[config.mk]
export PLATFORM = ihp-sg13g2
export DESIGN_NAME = tdm_tx_flat
export DESIGN_NICKNAME = d
export VERILOG_FILES = /design/src/rtl/tdm_tx_pkg.sv /design/src/rtl/tdm_tx_if.sv /design/src/rtl/tdm_tx.sv /design/src/flat_wrapper.sv
export SDC_FILE = /design/constraint.sdc
export NUM_CORES = 1
export LEC_CHECK = 0
export ABC_AREA = 0
export BUFFER_PORTS_ARGS = -buffer_cell sg13g2_buf_4
export CORE_MARGIN = 20
export CORE_UTILIZATION = 35
export DETAILED_ROUTE_END_ITERATION = 8
export HOLD_SLACK_MARGIN = 0.08
export PLACE_DENSITY_LB_ADDON = 0.08
export REMOVE_ABC_BUFFERS = 1
export SLEW_MARGIN = 20
export SYNTH_ARGS = -nofsm -noshare
export SYNTH_HDL_FRONTEND = slang
export SYNTH_SLANG_ARGS = --single-unit
[constraint.sdc]
create_clock -name clk_256fs -period 2.5 [get_ports clk_256fs]
set_clock_uncertainty 0.1 [all_clocks]
set_input_delay 0.5 -clock clk_256fs [delete_from_list [all_inputs] [get_ports clk_256fs]]
set_output_delay 0.5 -clock clk_256fs [all_outputs]
set_load 0.01 [all_outputs]
[src/rtl/tdm_tx_pkg.sv]
// tdm_tx_pkg -- shared constants and state encoding for the TDM transmitter.
//   N_CH         channels per frame (the design supports exactly 4)
//   SLOT_BITS    BICK periods per channel slot
//   FRAME_PHASES clk_256fs cycles per frame
//   state_t      IDLE / RUN
package tdm_tx_pkg;

    localparam int N_CH         = 4;
    localparam int SLOT_BITS    = 32;
    localparam int FRAME_PHASES = 256;

    typedef enum logic {
        IDLE = 1'b0,
        RUN  = 1'b1
    } state_t;

endpackage

[src/rtl/tdm_tx_if.sv]
// tdm_tx_if -- sample producer <-> TDM transmitter handshake.
//   en            producer requests frames
//   mute          load zeros instead of samples at the latch
//   sample0..3    signed channel samples, stable across the latch cycle
//   sample_latch  transmitter pulse: samples are captured at the end of it
// Modports: master = sample producer, slave = transmitter.
interface tdm_tx_if #(
    parameter int W = 16
);

    logic         en;
    logic         mute;
    logic [W-1:0] sample0;
    logic [W-1:0] sample1;
    logic [W-1:0] sample2;
    logic [W-1:0] sample3;
    logic         sample_latch;

    modport master (
        output en, mute, sample0, sample1, sample2, sample3,
        input  sample_latch
    );

    modport slave (
        input  en, mute, sample0, sample1, sample2, sample3,
        output sample_latch
    );

endinterface

[src/rtl/tdm_tx.sv]
// tdm_tx -- 4-channel TDM serializer, I2S-style (data delayed one BICK).
// Ports:
//   clk_256fs  sole clock, 256 x fs
//   rst        synchronous active-high reset
//   src        tdm_tx_if.slave: en, mute, sample0..3 in; sample_latch out
//   bick       bit clock = phase[0]
//   lrck       frame sync, high for the first 32 BICKs of a frame
//   sdout      serial data, MSB first, slot = 32 BICKs, W data bits
//   phase      frame phase 0..255
//   running    high while in RUN
// bick/lrck/sdout/phase are all registered from the same next-phase value,
// so they stay aligned within a cycle.
module tdm_tx #(
    parameter int W    = 16,
    parameter int N_CH = 4
) (
    input  logic        clk_256fs,
    input  logic        rst,
    tdm_tx_if.slave     src,
    output logic        bick,
    output logic        lrck,
    output logic        sdout,
    output logic [7:0]  phase,
    output logic        running
);

    import tdm_tx_pkg::*;

    state_t                   state;
    logic [N_CH-1:0][W-1:0]   shadow;

    logic                     last_phase;
    logic                     latch;
    logic                     run_nxt;
    logic [7:0]               phase_nxt;
    logic [6:0]               b_nxt;
    logic [6:0]               p_nxt;
    logic [1:0]               slot;
    logic [4:0]               bit_idx;
    logic [W-1:0]             shifted;
    logic                     bick_nxt;
    logic                     lrck_nxt;
    logic                     sdout_nxt;

    assign last_phase = (phase == 8'(FRAME_PHASES - 1));

    // Latch request: any en cycle while idle, or the frame's last cycle in RUN.
    always_comb begin
        latch = 1'b0;
        if (!rst) begin
            case (state)
                IDLE:    latch = src.en;
                RUN:     latch = src.en && last_phase;
                default: latch = 1'b0;
            endcase
        end
    end

    assign src.sample_latch = latch;
    assign running          = (state == RUN);

    // Next-cycle frame position; outputs are precomputed from it so they are
    // registered yet aligned with the phase register.
    always_comb begin
        run_nxt   = (state == RUN) ? (!last_phase || latch) : latch;
        phase_nxt = (state == RUN) ? phase + 8'd1 : 8'd0;
        b_nxt     = phase_nxt[7:1];
        p_nxt     = b_nxt - 7'd1;          // one-BICK delay, wraps 0 -> 127
        slot      = p_nxt[6:5];
        bit_idx   = p_nxt[4:0];
        // Shifting the bit of interest into the MSB makes bit_idx >= W fall
        // off the end, which yields the zero slot padding for free.
        shifted   = shadow[slot] << bit_idx;
        bick_nxt  = run_nxt && phase_nxt[0];
        lrck_nxt  = run_nxt && (b_nxt < 7'(SLOT_BITS));
        sdout_nxt = run_nxt && (b_nxt != 7'd0) && shifted[W-1];
    end

    always_ff @(posedge clk_256fs) begin
        if (rst) begin
            state  <= IDLE;
            phase  <= 8'd0;
            bick   <= 1'b0;
            lrck   <= 1'b0;
            sdout  <= 1'b0;
            shadow <= '0;
        end else begin
            state <= run_nxt ? RUN : IDLE;
            phase <= run_nxt ? phase_nxt : 8'd0;
            bick  <= bick_nxt;
            lrck  <= lrck_nxt;
            sdout <= sdout_nxt;
            if (latch) begin
                shadow <= src.mute ? '0
                        : {src.sample3, src.sample2, src.sample1, src.sample0};
            end
        end
    end

endmodule

[src/flat_wrapper.sv]
// flat-port wrapper written by rule: the top's interface ports become plain ports
module tdm_tx_flat import tdm_tx_pkg::*;
#(
    parameter int W    = 16,
    parameter int N_CH = 4
)
  (clk_256fs, rst, bick, lrck, sdout, phase, running, src_en, src_mute, src_sample0, src_sample1, src_sample2, src_sample3, src_sample_latch);
  tdm_tx_if #(.W(W)) src_i ();
  input  logic clk_256fs;
  input  logic rst;
  output logic bick;
  output logic lrck;
  output logic sdout;
  output logic [7:0] phase;
  output logic running;
  input wire logic [$bits(src_i.en)-1:0] src_en;
  input wire logic [$bits(src_i.mute)-1:0] src_mute;
  input wire logic [$bits(src_i.sample0)-1:0] src_sample0;
  input wire logic [$bits(src_i.sample1)-1:0] src_sample1;
  input wire logic [$bits(src_i.sample2)-1:0] src_sample2;
  input wire logic [$bits(src_i.sample3)-1:0] src_sample3;
  output wire logic [$bits(src_i.sample_latch)-1:0] src_sample_latch;
  assign src_i.en = src_en;
  assign src_i.mute = src_mute;
  assign src_i.sample0 = src_sample0;
  assign src_i.sample1 = src_sample1;
  assign src_i.sample2 = src_sample2;
  assign src_i.sample3 = src_sample3;
  assign src_sample_latch = src_i.sample_latch;
  tdm_tx #(.W(W), .N_CH(N_CH)) u_core (.clk_256fs(clk_256fs), .rst(rst), .src(src_i), .bick(bick), .lrck(lrck), .sdout(sdout), .phase(phase), .running(running));
endmodule
Yosys cells after proc, flatten, opt, wreduce, memory -nomap -nowiden
Cells that the tools add are included.

Flip-flop bits (word level): 76. Input bits: 68. Output and inout bits: 13. Word-level logic and storage cells: 34.

Order comparisons: 2. Bitwise logic cells: 2. Eq/ne operators: 1. Shift-type cells: 1. Muxes and demuxes: 8. $add $sub $neg: 2. Reductions and logical operators: 9.

Operators with widths (count): 64-bit two-way mux (1); 16-bit binary-select mux with 2-bit select (1); 16-bit two-way mux (1); 16-bit by 5-bit << shifter with 16-bit output (1); 8-bit by 1-bit adder with 8-bit output, second input constant (1); 8-bit equality test, second input constant (1); 8-bit two-way mux (1); 7-bit by 6-bit less-than comparator with 1-bit output, second input constant (1); 7-bit nonzero test (1); 7-bit by 1-bit subtractor with 7-bit output, second input constant (1); 1-bit logical AND (5); 2-bit by 3-bit less-than comparator with 1-bit output, second input constant (1); 1-bit two-way mux (3); 1-bit inverter (2); 1-bit one-hot mux with 2 select lines (1); 2-bit OR reduction (1); 1-bit zero test (1); 1-bit logical OR (1).

Longest topological paths before layout
Gate-level depths: netlist of run 1.

Depth in word-level cells: 8. Mapped depth: 13. Gate-level depth less buffers: 8.

Least setup slack after synthesis of run 1
No wires, ideal clock.

Path type: register to output. Start point: register u_core.phase[0]. End point: output port src_sample_latch. Data arrival time: 1156 ps. Buffers on the path: 4. Data required time: 1900 ps. Slack: 744 ps. Stages on the path, launching flop included: 11. Path through: dfrbpq_1 -> buf_16 -> and3_1 -> buf_2 -> and4_1 -> buf_2 -> nand3_1 -> nand2_1 -> nand2b_1 -> inv_2 -> buf_2.

Word-level cells in the longest chain between the ends: 4.

RTL lines: start: declaration (line tdm_tx.sv:23) `output logic [7:0] phase,`; start signal: assignment (line tdm_tx.sv:89) `phase <= run_nxt ? phase_nxt : 8'd0;`; 8-bit equality test (line tdm_tx.sv:45) `assign last_phase = (phase == 8'(FRAME_PHASES - 1));`; 1-bit logical AND (line tdm_tx.sv:53) `RUN: latch = src.en && last_phase;`; 1-bit one-hot mux with 2 select lines (line tdm_tx.sv:51) `case (state)`; 1-bit two-way mux (line tdm_tx.sv:50) `if (!rst) begin`; end: declaration (line flat_wrapper.sv:22) `output wire logic [$bits(src_i.sample_latch)-1:0] src_sample_latch;`.

No other way between the ends.

Final worst setup path of run 1
Start point: register u_core.phase[2]. End point: output port src_sample_latch.

The elaborated chain is that of the path after synthesis.

==> impl_metrics.yaml, run 1 <==
status:
  outcome: "finished, violations left"
  violations: "fanout limit"
die:
  num_tap_cells: 0
  num_rows: 39
  core_sq_um: 22400
  io_pins: 81
  dieArea_sq_um: 37000
  fp.dieW_microns: 192
  start_util_pct: 36.3
  die_h_microns: 192
setup_path:
  slowest_stage: "and4_1"
  path_cells: "and3_1 > and4_1 > nand3_1 > nand2_1 > nand2b_1 > inv_2 > buf_4"
  r2r-end: "u_core.shadow[1]"
  reg2reg_from: "u_core.phase[2]"
  slowest_delay_ns: 0.25
  critPathRequiredTime_ns: 1.90
  worstSetupEndpointType: "output port"
  ff2ff_path_depth: 10
  worstPathMaxFanout: 6
  worstPathArrival_ns: 1.67
  reg2reg_slack_ns: 0.42
  timing_worst_setup_path_type: "reg2out"
  critPathLaunchType: "flip-flop"
cells_and_area:
  final_cells: 675
  fin_util_pct: 46.4
  n_antenna_cell: 0
  final_layout_size_suffix_gt1_share_pct: 15.6
  final_cell_mix: "nand2_1 (84), buf_4 (80), dfrbpq_1 (76), tiehi (76), a21oi_1 (69)"
  area_delta_synth_final_pct: 27.8
  final_common_cell: "nand2_1"
  fin_nets: 741
place:
  pre_cts_ws_ns: 0.415
  gp_congestion: 0.506
  io_buffers: 80
  dp.cells: 654
  dp_hpwl_microns: 14300
routing:
  avgRoutedWirePerCell_microns: 26.3
  wl_microns: 17800
  drc: 0
  vias: 3853
  ant_nets: 0
  drt_iter0_drc: 121
  via_per_inst: 5.71
  dr.pass1.iters: 4
pwr:
  power_density_nw_per_um2: 316
  power_leakage_nw: 797
  power_mw: 3.28
  peakVddDrop_v: 0.00560
clock_tree:
  cts.sinks: 76
  post_cts_hold_buffer_count: 0
  cts_tree: "built"
  postCtsSetupRepairBufs: 0
  htreeDepth: 4
  cts-buffers-inserted: 17
  post_cts_resized: 0
  clock_path_buffers: 2
  clk_pin_slew_ns: 0.03
  cts_root_buf: "buf_8"
  insertion_delay_ns: 0.30
timing:
  drv_fanout: 1
  fin_tns_setup_ns: 0
  worst_pin_slew_ns: 0.338
  setup_violations: 0
  maxSlewViolCount: 0
  hold_viol: 0
  min_period_over_period_pct: 90.6
  post-route-min-period_ns: 2.27
  rsz0062_at_grt: "false"
  max_freq_mhz: 441
  relSlewSlack_pct: 86.5
  worst_slack_ns: 0.234
global_routing:
  gr-usage-all-layers_pct: 6.63
  grt_max_degree: 17
  grt_first_pass_wirelength_microns: 27400
  grt_pass1_vias: 4183
  grt_remaining_overflow: 0
  antenna_found_initial: 0
logic_synthesis:
  synth_top_cells_by_area: "dfrbpq_1 (46%), nand3b_1 (10%), a21oi_1 (7.7%), nand2_1 (7.5%), buf_8 (2.9%)"
  syn-instance-count: 494
  yosysTopAreaCell: "dfrbpq_1"
  avgSynthCellArea_sq_um: 16.4
  synthFlopType: "dfrbpq_1"
  syn_area_sq_um: 8120
  ys_warn_count: 1
  synth_top_area_share_pct: 45.9
  ys_seq_area_share_pct: 45.9
  ys_types: 37
  synth-seq-cells: 76
job:
  cap_violations: 0
hold_path:
  min_path_type: "reg2reg"
  min_from: "u_core.shadow[61]"
  min_to: "u_core.shadow[61]"
  min_path_cells: 2
==> metal layers <==
metal	track usage, %	routed length [microns]	share of wire [%]	vias to the layer above
Metal1	-	-	-	2079
Metal2	15.4	8970	51	1683
Metal3	11.3	8300	47	87
Metal4	0.195	462	2.6	4
Metal5	0	14	0.079	-
==> worst max-delay path by stage <==
stage                    startpoint          endpoint  slack (ns)  cells past startpoint
global route        u_core.phase[2]  src_sample_latch        0.04                      7
CTS                 u_core.phase[2]  src_sample_latch        0.19                      7
global placement    u_core.phase[2]  u_core.shadow[1]        0.46                     10
finish              u_core.phase[2]  src_sample_latch        0.23                      7
detailed placement  u_core.phase[2]  u_core.shadow[1]        0.42                     10
floorplan           u_core.phase[2]  src_sample_latch       -0.67                      6
==> critical path, delay by kind of cell (launching register included) <==
| family | cells | cell delay [ns] |
|---|---|---|
| AND/OR/NAND/NOR | 5 | 0.82 |
| flip-flops | 1 | 0.22 |
| buffers and inverters | 2 | 0.31 |
==> registers in the layout (all words and copies together) (netlist names) <==
register	cells
u_core.phase	8
u_core.shadow	64
u_core.running	1
u_core.sdout	1
u_core.lrck	1
u_core.bick	1
==> synth_stat cells (6+ instances only) <==
| master | instances |
|---|---|
| nand2_1 | 84 |
| dfrbpq_1 | 76 |
| a21oi_1 | 69 |
| nand3b_1 | 65 |
| buf_1 | 23 |
| o21ai_1 | 18 |
| nor2_1 | 17 |
| a221oi_1 | 12 |
| buf_2 | 12 |
| nand3_1 | 12 |
| buf_8 | 10 |
| inv_1 | 10 |
| mux2_1 | 9 |
| a22oi_1 | 7 |
| nand2b_1 | 6 |
| xnor2_1 | 6 |
==> through the flow <==
step | cell area, sq um | hold slack, ns
finish | 10400 | 0.190
detailed placement | 9600 | 0.187
CTS | 10400 | 0.195
global route | 10400 | 0.206
floorplan | 8030 | 0.164
global placement | 9600 | 0.184
==> kinds of logic (layout without fill, tap and decap cells) <==
kind of cell	Yosys count	after routing	share of synthesized area, %
other	1	76	0.0894
AOI/OAI and AO/OA	112	112	13.8
DFF	76	76	45.9
xor gates and xnor gates	9	9	1.61
and+or+nand+nor	222	222	26.7
muxes	12	12	3.42
buffers and inverters	62	168	8.51
==> report_power, final <==
group,internal [mW],switching (mW)
logic,0.108,0.102
clock network,0.961,0.412
registers,1.68,0.0110
==> area by class of cell <==
cell class                      instances  area (sq um)
Tie cell                               76           552
Fill cell                            1377         12000
Clock buffer                           17           749
Timing Repair Buffer                  136          1570
Inverter                               11          61.7
Multi-Input combinational cell        355          3700
Clock inverter                          4          21.8
Sequential cell                        76          3720
Note: power is estimated with default switching activity, not from simulation.
==> inputs of run 2 (changes only) <==
--- a/config.mk
+++ b/config.mk
@@ -12,7 +12,6 @@
 export DETAILED_ROUTE_END_ITERATION = 8
 export HOLD_SLACK_MARGIN = 0.08
 export PLACE_DENSITY_LB_ADDON = 0.08
-export REMOVE_ABC_BUFFERS = 1
 export SLEW_MARGIN = 20
 export SYNTH_ARGS = -nofsm -noshare
 export SYNTH_HDL_FRONTEND = slang
==> run 2 against run 1 <==
The flow still finishes with violations (fanout limit). Worst hold slack better by 0.0025 ns. Sequential power about the same. Critical endpoint unchanged. Worst setup slack better by 0.17 ns. Global-route usage increased by 0.30 points. Final cell count did not move.
==> impl_metrics.yaml, run 2 (same netlist as run 1, synthesis figures left out) <==
status:
  outcome: "finished, violations left"
  violations: "fanout limit"
global_routing:
  grt_remaining_overflow: 0
  gr-usage-all-layers_pct: 6.92
  grt_max_degree: 17
  grt_first_pass_wirelength_microns: 28600
  antenna_found_initial: 0
  grt_pass1_vias: 4227
timing:
  maxSlewViolCount: 0
  max_freq_mhz: 477
  setup_violations: 0
  worst_pin_slew_ns: 0.496
  post-route-min-period_ns: 2.10
  rsz0062_at_grt: "false"
  hold_viol: 0
  worst_slack_ns: 0.403
  fin_tns_setup_ns: 0
  min_period_over_period_pct: 83.9
  relSlewSlack_pct: 80.2
  drv_fanout: 1
cells_and_area:
  final_cells: 675
  largest_register_ff_count: 64
  reg_top3: "u_core.shadow: 64 flops, u_core.phase: 8 flops"
  n_antenna_cell: 0
  area_delta_synth_final_pct: 27.8
  final_layout_size_suffix_gt1_share_pct: 15.6
  final_common_cell: "nand2_1"
  final_cell_mix: "nand2_1 (84), buf_4 (80), dfrbpq_1 (76), tiehi (76), a21oi_1 (69)"
  fin_nets: 741
  regMostFlops: "u_core.shadow"
die:
  core_sq_um: 22400
  start_util_pct: 36.3
  num_rows: 39
  die_h_microns: 192
  io_pins: 81
  dieArea_sq_um: 37000
  num_tap_cells: 0
  fp.dieW_microns: 192
routing:
  drt_iter0_drc: 174
  dr.pass1.iters: 4
  via_per_inst: 5.65
  drc: 0
  vias: 3814
  ant_nets: 0
  avgRoutedWirePerCell_microns: 27.4
  wl_microns: 18500
clock_tree:
  cts.sinks: 76
  post_cts_hold_buffer_count: 0
  insertion_delay_ns: 0.30
  htreeDepth: 4
  clk_pin_slew_ns: 0.03
  cts_root_buf: "buf_8"
  clock_path_buffers: 2
  post_cts_resized: 0
  cts-buffers-inserted: 17
  cts_tree: "built"
  postCtsSetupRepairBufs: 0
place:
  pre_cts_ws_ns: 0.479
  gp_congestion: 0.525
  io_buffers: 80
  dp.cells: 654
  dp_hpwl_microns: 14900
hold_path:
  min_path_type: "reg2reg"
  min_path_cells: 2
  min_from: "u_core.shadow[25]"
  min_to: "u_core.shadow[25]"
setup_path:
  critPathRequiredTime_ns: 1.90
  reg2reg_slack_ns: 0.44
  reg2reg_from: "u_core.phase[2]"
  timing_worst_setup_path_type: "reg2out"
  slowest_delay_ns: 0.25
  critPathLaunchType: "flip-flop"
  path_cells: "and3_1 > and4_1 > nand3_1 > nand2_1 > nand2b_1 > inv_2 > buf_4"
  worstPathMaxFanout: 6
  worstPathArrival_ns: 1.50
  worstSetupEndpointType: "output port"
  slowest_stage: "and4_1"
  ff2ff_path_depth: 9
  r2r-end: "u_core.sdout"
pwr:
  p_clk_share_pct: 41.8
  power_mw: 3.28
  power_leakage_nw: 800
  power_density_nw_per_um2: 316
  p_int_mw: 2.75
  comb_power_share_pct: 6.5
  seq_power_share_pct: 51.7
  peakVddDrop_v: 0.0102
  p_sw_share_pct: 16.0
  p_switching_mw: 0.524
job:
  cap_violations: 0
run 2: cell counts in the layout (fill, tap and decap cells not counted):
Identical to the previous run, type by type.
run 2: per-layer routing:
metal / vias to the layer above / wire [microns] / share of wire [%] / GRT usage [%]
Metal1: 2077 / - / - / -
Metal2: 1701 / 9810 / 53 / 16.8
Metal3: 36 / 8510 / 46 / 11.5
Metal4: 0 / 176 / 0.95 / 0
Metal5: - / 0 / 0 / 0
run 2: area by class of cell:
class / instances / area, sq um
repair buffers: 136 / 1570
clock inverters: 4 / 21.8
tie cells: 76 / 552
fillers: 1378 / 12000
clock buffers: 17 / 749
multi-input cells: 355 / 3700
flip-flops and latches: 76 / 3720
inverters: 11 / 61.7
run 2: how the worst max path moves through the flow:
stage	from	end	slack [ns]	cells after the start
6_report	u_core.phase[0]	src_sample_latch	0.40	7
5_1_grt	u_core.phase[0]	src_sample_latch	0.25	7
4_1_cts	u_core.phase[0]	src_sample_latch	0.36	7
3_5_place_dp	u_core.phase[2]	u_core.sdout	0.48	9
3_3_place_gp	u_core.phase[2]	u_core.sdout	0.52	9
2_1_floorplan	u_core.phase[0]	src_sample_latch	0.74	10
run 2: worst max-delay path, delay by kind of cell, from the launching register on:
family                 cells  cell delay (ns)
buffers and inverters      2             0.25
DFF                        1             0.20
and+or+nand+nor            5             0.74
run 2: metrics by stage:
stage / hold slack, ns / cell area [sq um] / utilization, %
after floorplan: 0.171 / 8660 / -
after global placement: 0.182 / 9600 / 42.9
after detailed placement: 0.187 / 9600 / 42.9
after CTS: 0.194 / 10400 / 46.4
after global routing: 0.207 / 10400 / 46.4
final: 0.192 / 10400 / 46.4
run 2: power by group through the flow:
stage | clock (mW) | combinational (mW) | sequential (mW)
floorplan | 0 | 0.126 | 1.70
global placement | 0 | 0.209 | 1.71
detailed placement | 0 | 0.211 | 1.71
CTS | 1.40 | 0.212 | 1.70
global route | 1.45 | 0.233 | 1.70
finish | 1.37 | 0.211 | 1.69
==> inputs of run 3 (changes only) <==
==> constraint.sdc (replaced) <==
create_clock -name clk_256fs -period 1.8 [get_ports clk_256fs]
set_clock_uncertainty 0.1 [all_clocks]
set_input_delay 0.36 -clock clk_256fs [delete_from_list [all_inputs] [get_ports clk_256fs]]
set_output_delay 0.36 -clock clk_256fs [all_outputs]
set_load 0.01 [all_outputs]
==> run 3 against run 2 <==
The run still ends with fanout limit unresolved. Clock power increased by 38%. Die area unchanged. Sequential cell count unchanged. Largest cell class unchanged. Highest routed layer is now Metal5.
==> impl_metrics.yaml, run 3 (same netlist as run 1, synthesis figures left out) <==
setup_path:
  reg2reg_slack_ns: 0.12
  critPathRequiredTime_ns: 1.34
  worstPathArrival_ns: 1.22
  worstPathMaxFanout: 5
  timing_worst_setup_path_type: "reg2out"
  worstSetupEndpointType: "output port"
  reg2reg_from: "u_core.phase[1]"
  r2r-end: "u_core.sdout"
  ff2ff_path_depth: 9
  critPathLaunchType: "flip-flop"
clock_tree:
  htreeDepth: 4
  clk_pin_slew_ns: 0.03
  clock_path_buffers: 2
  cts_tree: "built"
  insertion_delay_ns: 0.29
  cts-buffers-inserted: 17
  cts_root_buf: "buf_8"
  cts.sinks: 76
  post_cts_hold_buffer_count: 0
place:
  dp.cells: 677
  gp_congestion: 0.524
  placed_area_sq_um: 9800
  dp_hpwl_microns: 15700
  io_buffers: 80
die:
  core_sq_um: 22400
  num_rows: 39
  fp.dieW_microns: 192
  die_h_microns: 192
  start_util_pct: 36.3
  io_pins: 81
  dieArea_sq_um: 37000
  num_tap_cells: 0
pwr:
  p_switching_mw: 0.725
  power_mw: 4.56
  comb_power_share_pct: 6.8
  power_leakage_nw: 784
  power_density_nw_per_um2: 424
  p_clk_share_pct: 41.5
  p_sw_share_pct: 15.9
  p_int_mw: 3.84
  seq_power_share_pct: 51.7
  peakVddDrop_v: 0.00859
status:
  violations: "fanout limit"
  outcome: "finished, violations left"
timing:
  post-route-min-period_ns: 1.68
  drv_fanout: 1
  min_period_over_period_pct: 93.4
  setup_violations: 0
  relSlewSlack_pct: 90.3
  max_freq_mhz: 595
  worst_pin_slew_ns: 0.243
  fin_tns_setup_ns: 0
  maxSlewViolCount: 0
  hold_viol: 0
cells_and_area:
  final_cell_mix: "nand2_1 (83), buf_4 (81), buf_1 (78)"
  regMostFlops: "u_core.shadow"
  final_layout_size_suffix_gt1_share_pct: 18.4
  n_antenna_cell: 0
  final_common_cell: "nand2_1"
  fin_util_pct: 48.1
  final_cells: 711
  final-seq-area_sq_um: 3730
  fin_nets: 777
  multi_input_area_sq_um: 3720
  largest_register_ff_count: 64
  area_delta_synth_final_pct: 32.5
  final_area_sq_um: 10800
  fillers: 1346
  reg_top3: "u_core.shadow: 64 flops, u_core.phase: 8 flops"
hold_path:
  min_to: "u_core.shadow[23]"
  min_from: "rst"
  min_path_type: "in2reg"
  min_path_cells: 2
global_routing:
  grt_max_degree: 17
  busiest_layer: "Metal2"
  metal4_usage_pct: 0
  antenna_found_initial: 0
  grt_pass1_vias: 4286
  use_metal3_pct: 11.7
  grt_remaining_overflow: 0
  grt_first_pass_wirelength_microns: 29100
  grt_use_metal2_pct: 17.6
  gr-usage-all-layers_pct: 7.14
routing:
  avgRoutedWirePerCell_microns: 27.1
  vias: 3980
  drt_iter0_drc: 208
  wl_microns: 19300
  drc: 0
  via_per_inst: 5.60
  dr.pass1.iters: 4
  ant_nets: 0
job:
  cap_violations: 0
## run 3: changes by cell type in the layout (fill, tap and decap cells not counted), moves of 4 or more
cell and change:
buf_1 +22, buf_2 +9, dfrbpq_2 +6, dfrbpq_1 -6, buf_8 +4
## run 3: power groups by stage
stage	registers, mW	clock network [mW]	logic [mW]
after CTS	2.36	1.93	0.305
final	2.36	1.89	0.312
after global placement	2.38	0	0.300
after floorplan	2.37	0	0.175
after global routing	2.36	1.99	0.343
after detailed placement	2.38	0	0.301
## run 3: worst max-delay path by stage
stage	cells past startpoint	start	to	slack [ns]
after global routing	8	u_core.phase[0]	src_sample_latch	-0.00008
after detailed placement	9	u_core.phase[1]	u_core.sdout	0.03
after CTS	8	u_core.phase[0]	src_sample_latch	0.002
after global placement	9	u_core.phase[1]	u_core.sdout	0.02
after floorplan	9	u_core.phase[3]	u_core.sdout	0.13
final	8	u_core.phase[0]	src_sample_latch	0.12
## run 3: worst max-delay path: stages (launching register included)
cell and delay (ns):
dfrbpq_2 0.20, and3_2 0.15, and4_1 0.14, nand3_1 0.10
nand2_2 0.06, nand2b_2 0.06, inv_2 0.05, buf_8 0.08
buf_4 0.09
## run 3: layout make-up
cell class              count  area share, %
clock buffers              17           6.97
clock inverters             4          0.202
inverters                  11          0.574
multi-input cells         355           34.6
flip-flops and latches     76           34.7
tie cells                  76           5.13
repair buffers            172           17.8
## run 3: per-stage QoR
step	hold WS, ns	worst slack, ns
after floorplan	0.171	0.132
after detailed placement	0.189	0.0322
final	0.135	0.119
after global placement	0.184	0.0183
after global routing	0.109	-0.0000763
after CTS	0.109	0.00194
## run 3: metal layers
layer | wire [microns] | vias to the layer above
Metal1 | - | 2151
Metal2 | 9970 | 1770
Metal3 | 8790 | 56
Metal4 | 471 | 3
Metal5 | 37 | -
## run 3: repair_timing
action,CTS,global route
endpoints found under the hold margin,0,0
pin swaps,2,7
setup buffers,6,7
gates resized for setup,10,12
endpoints found under the setup margin,2,50
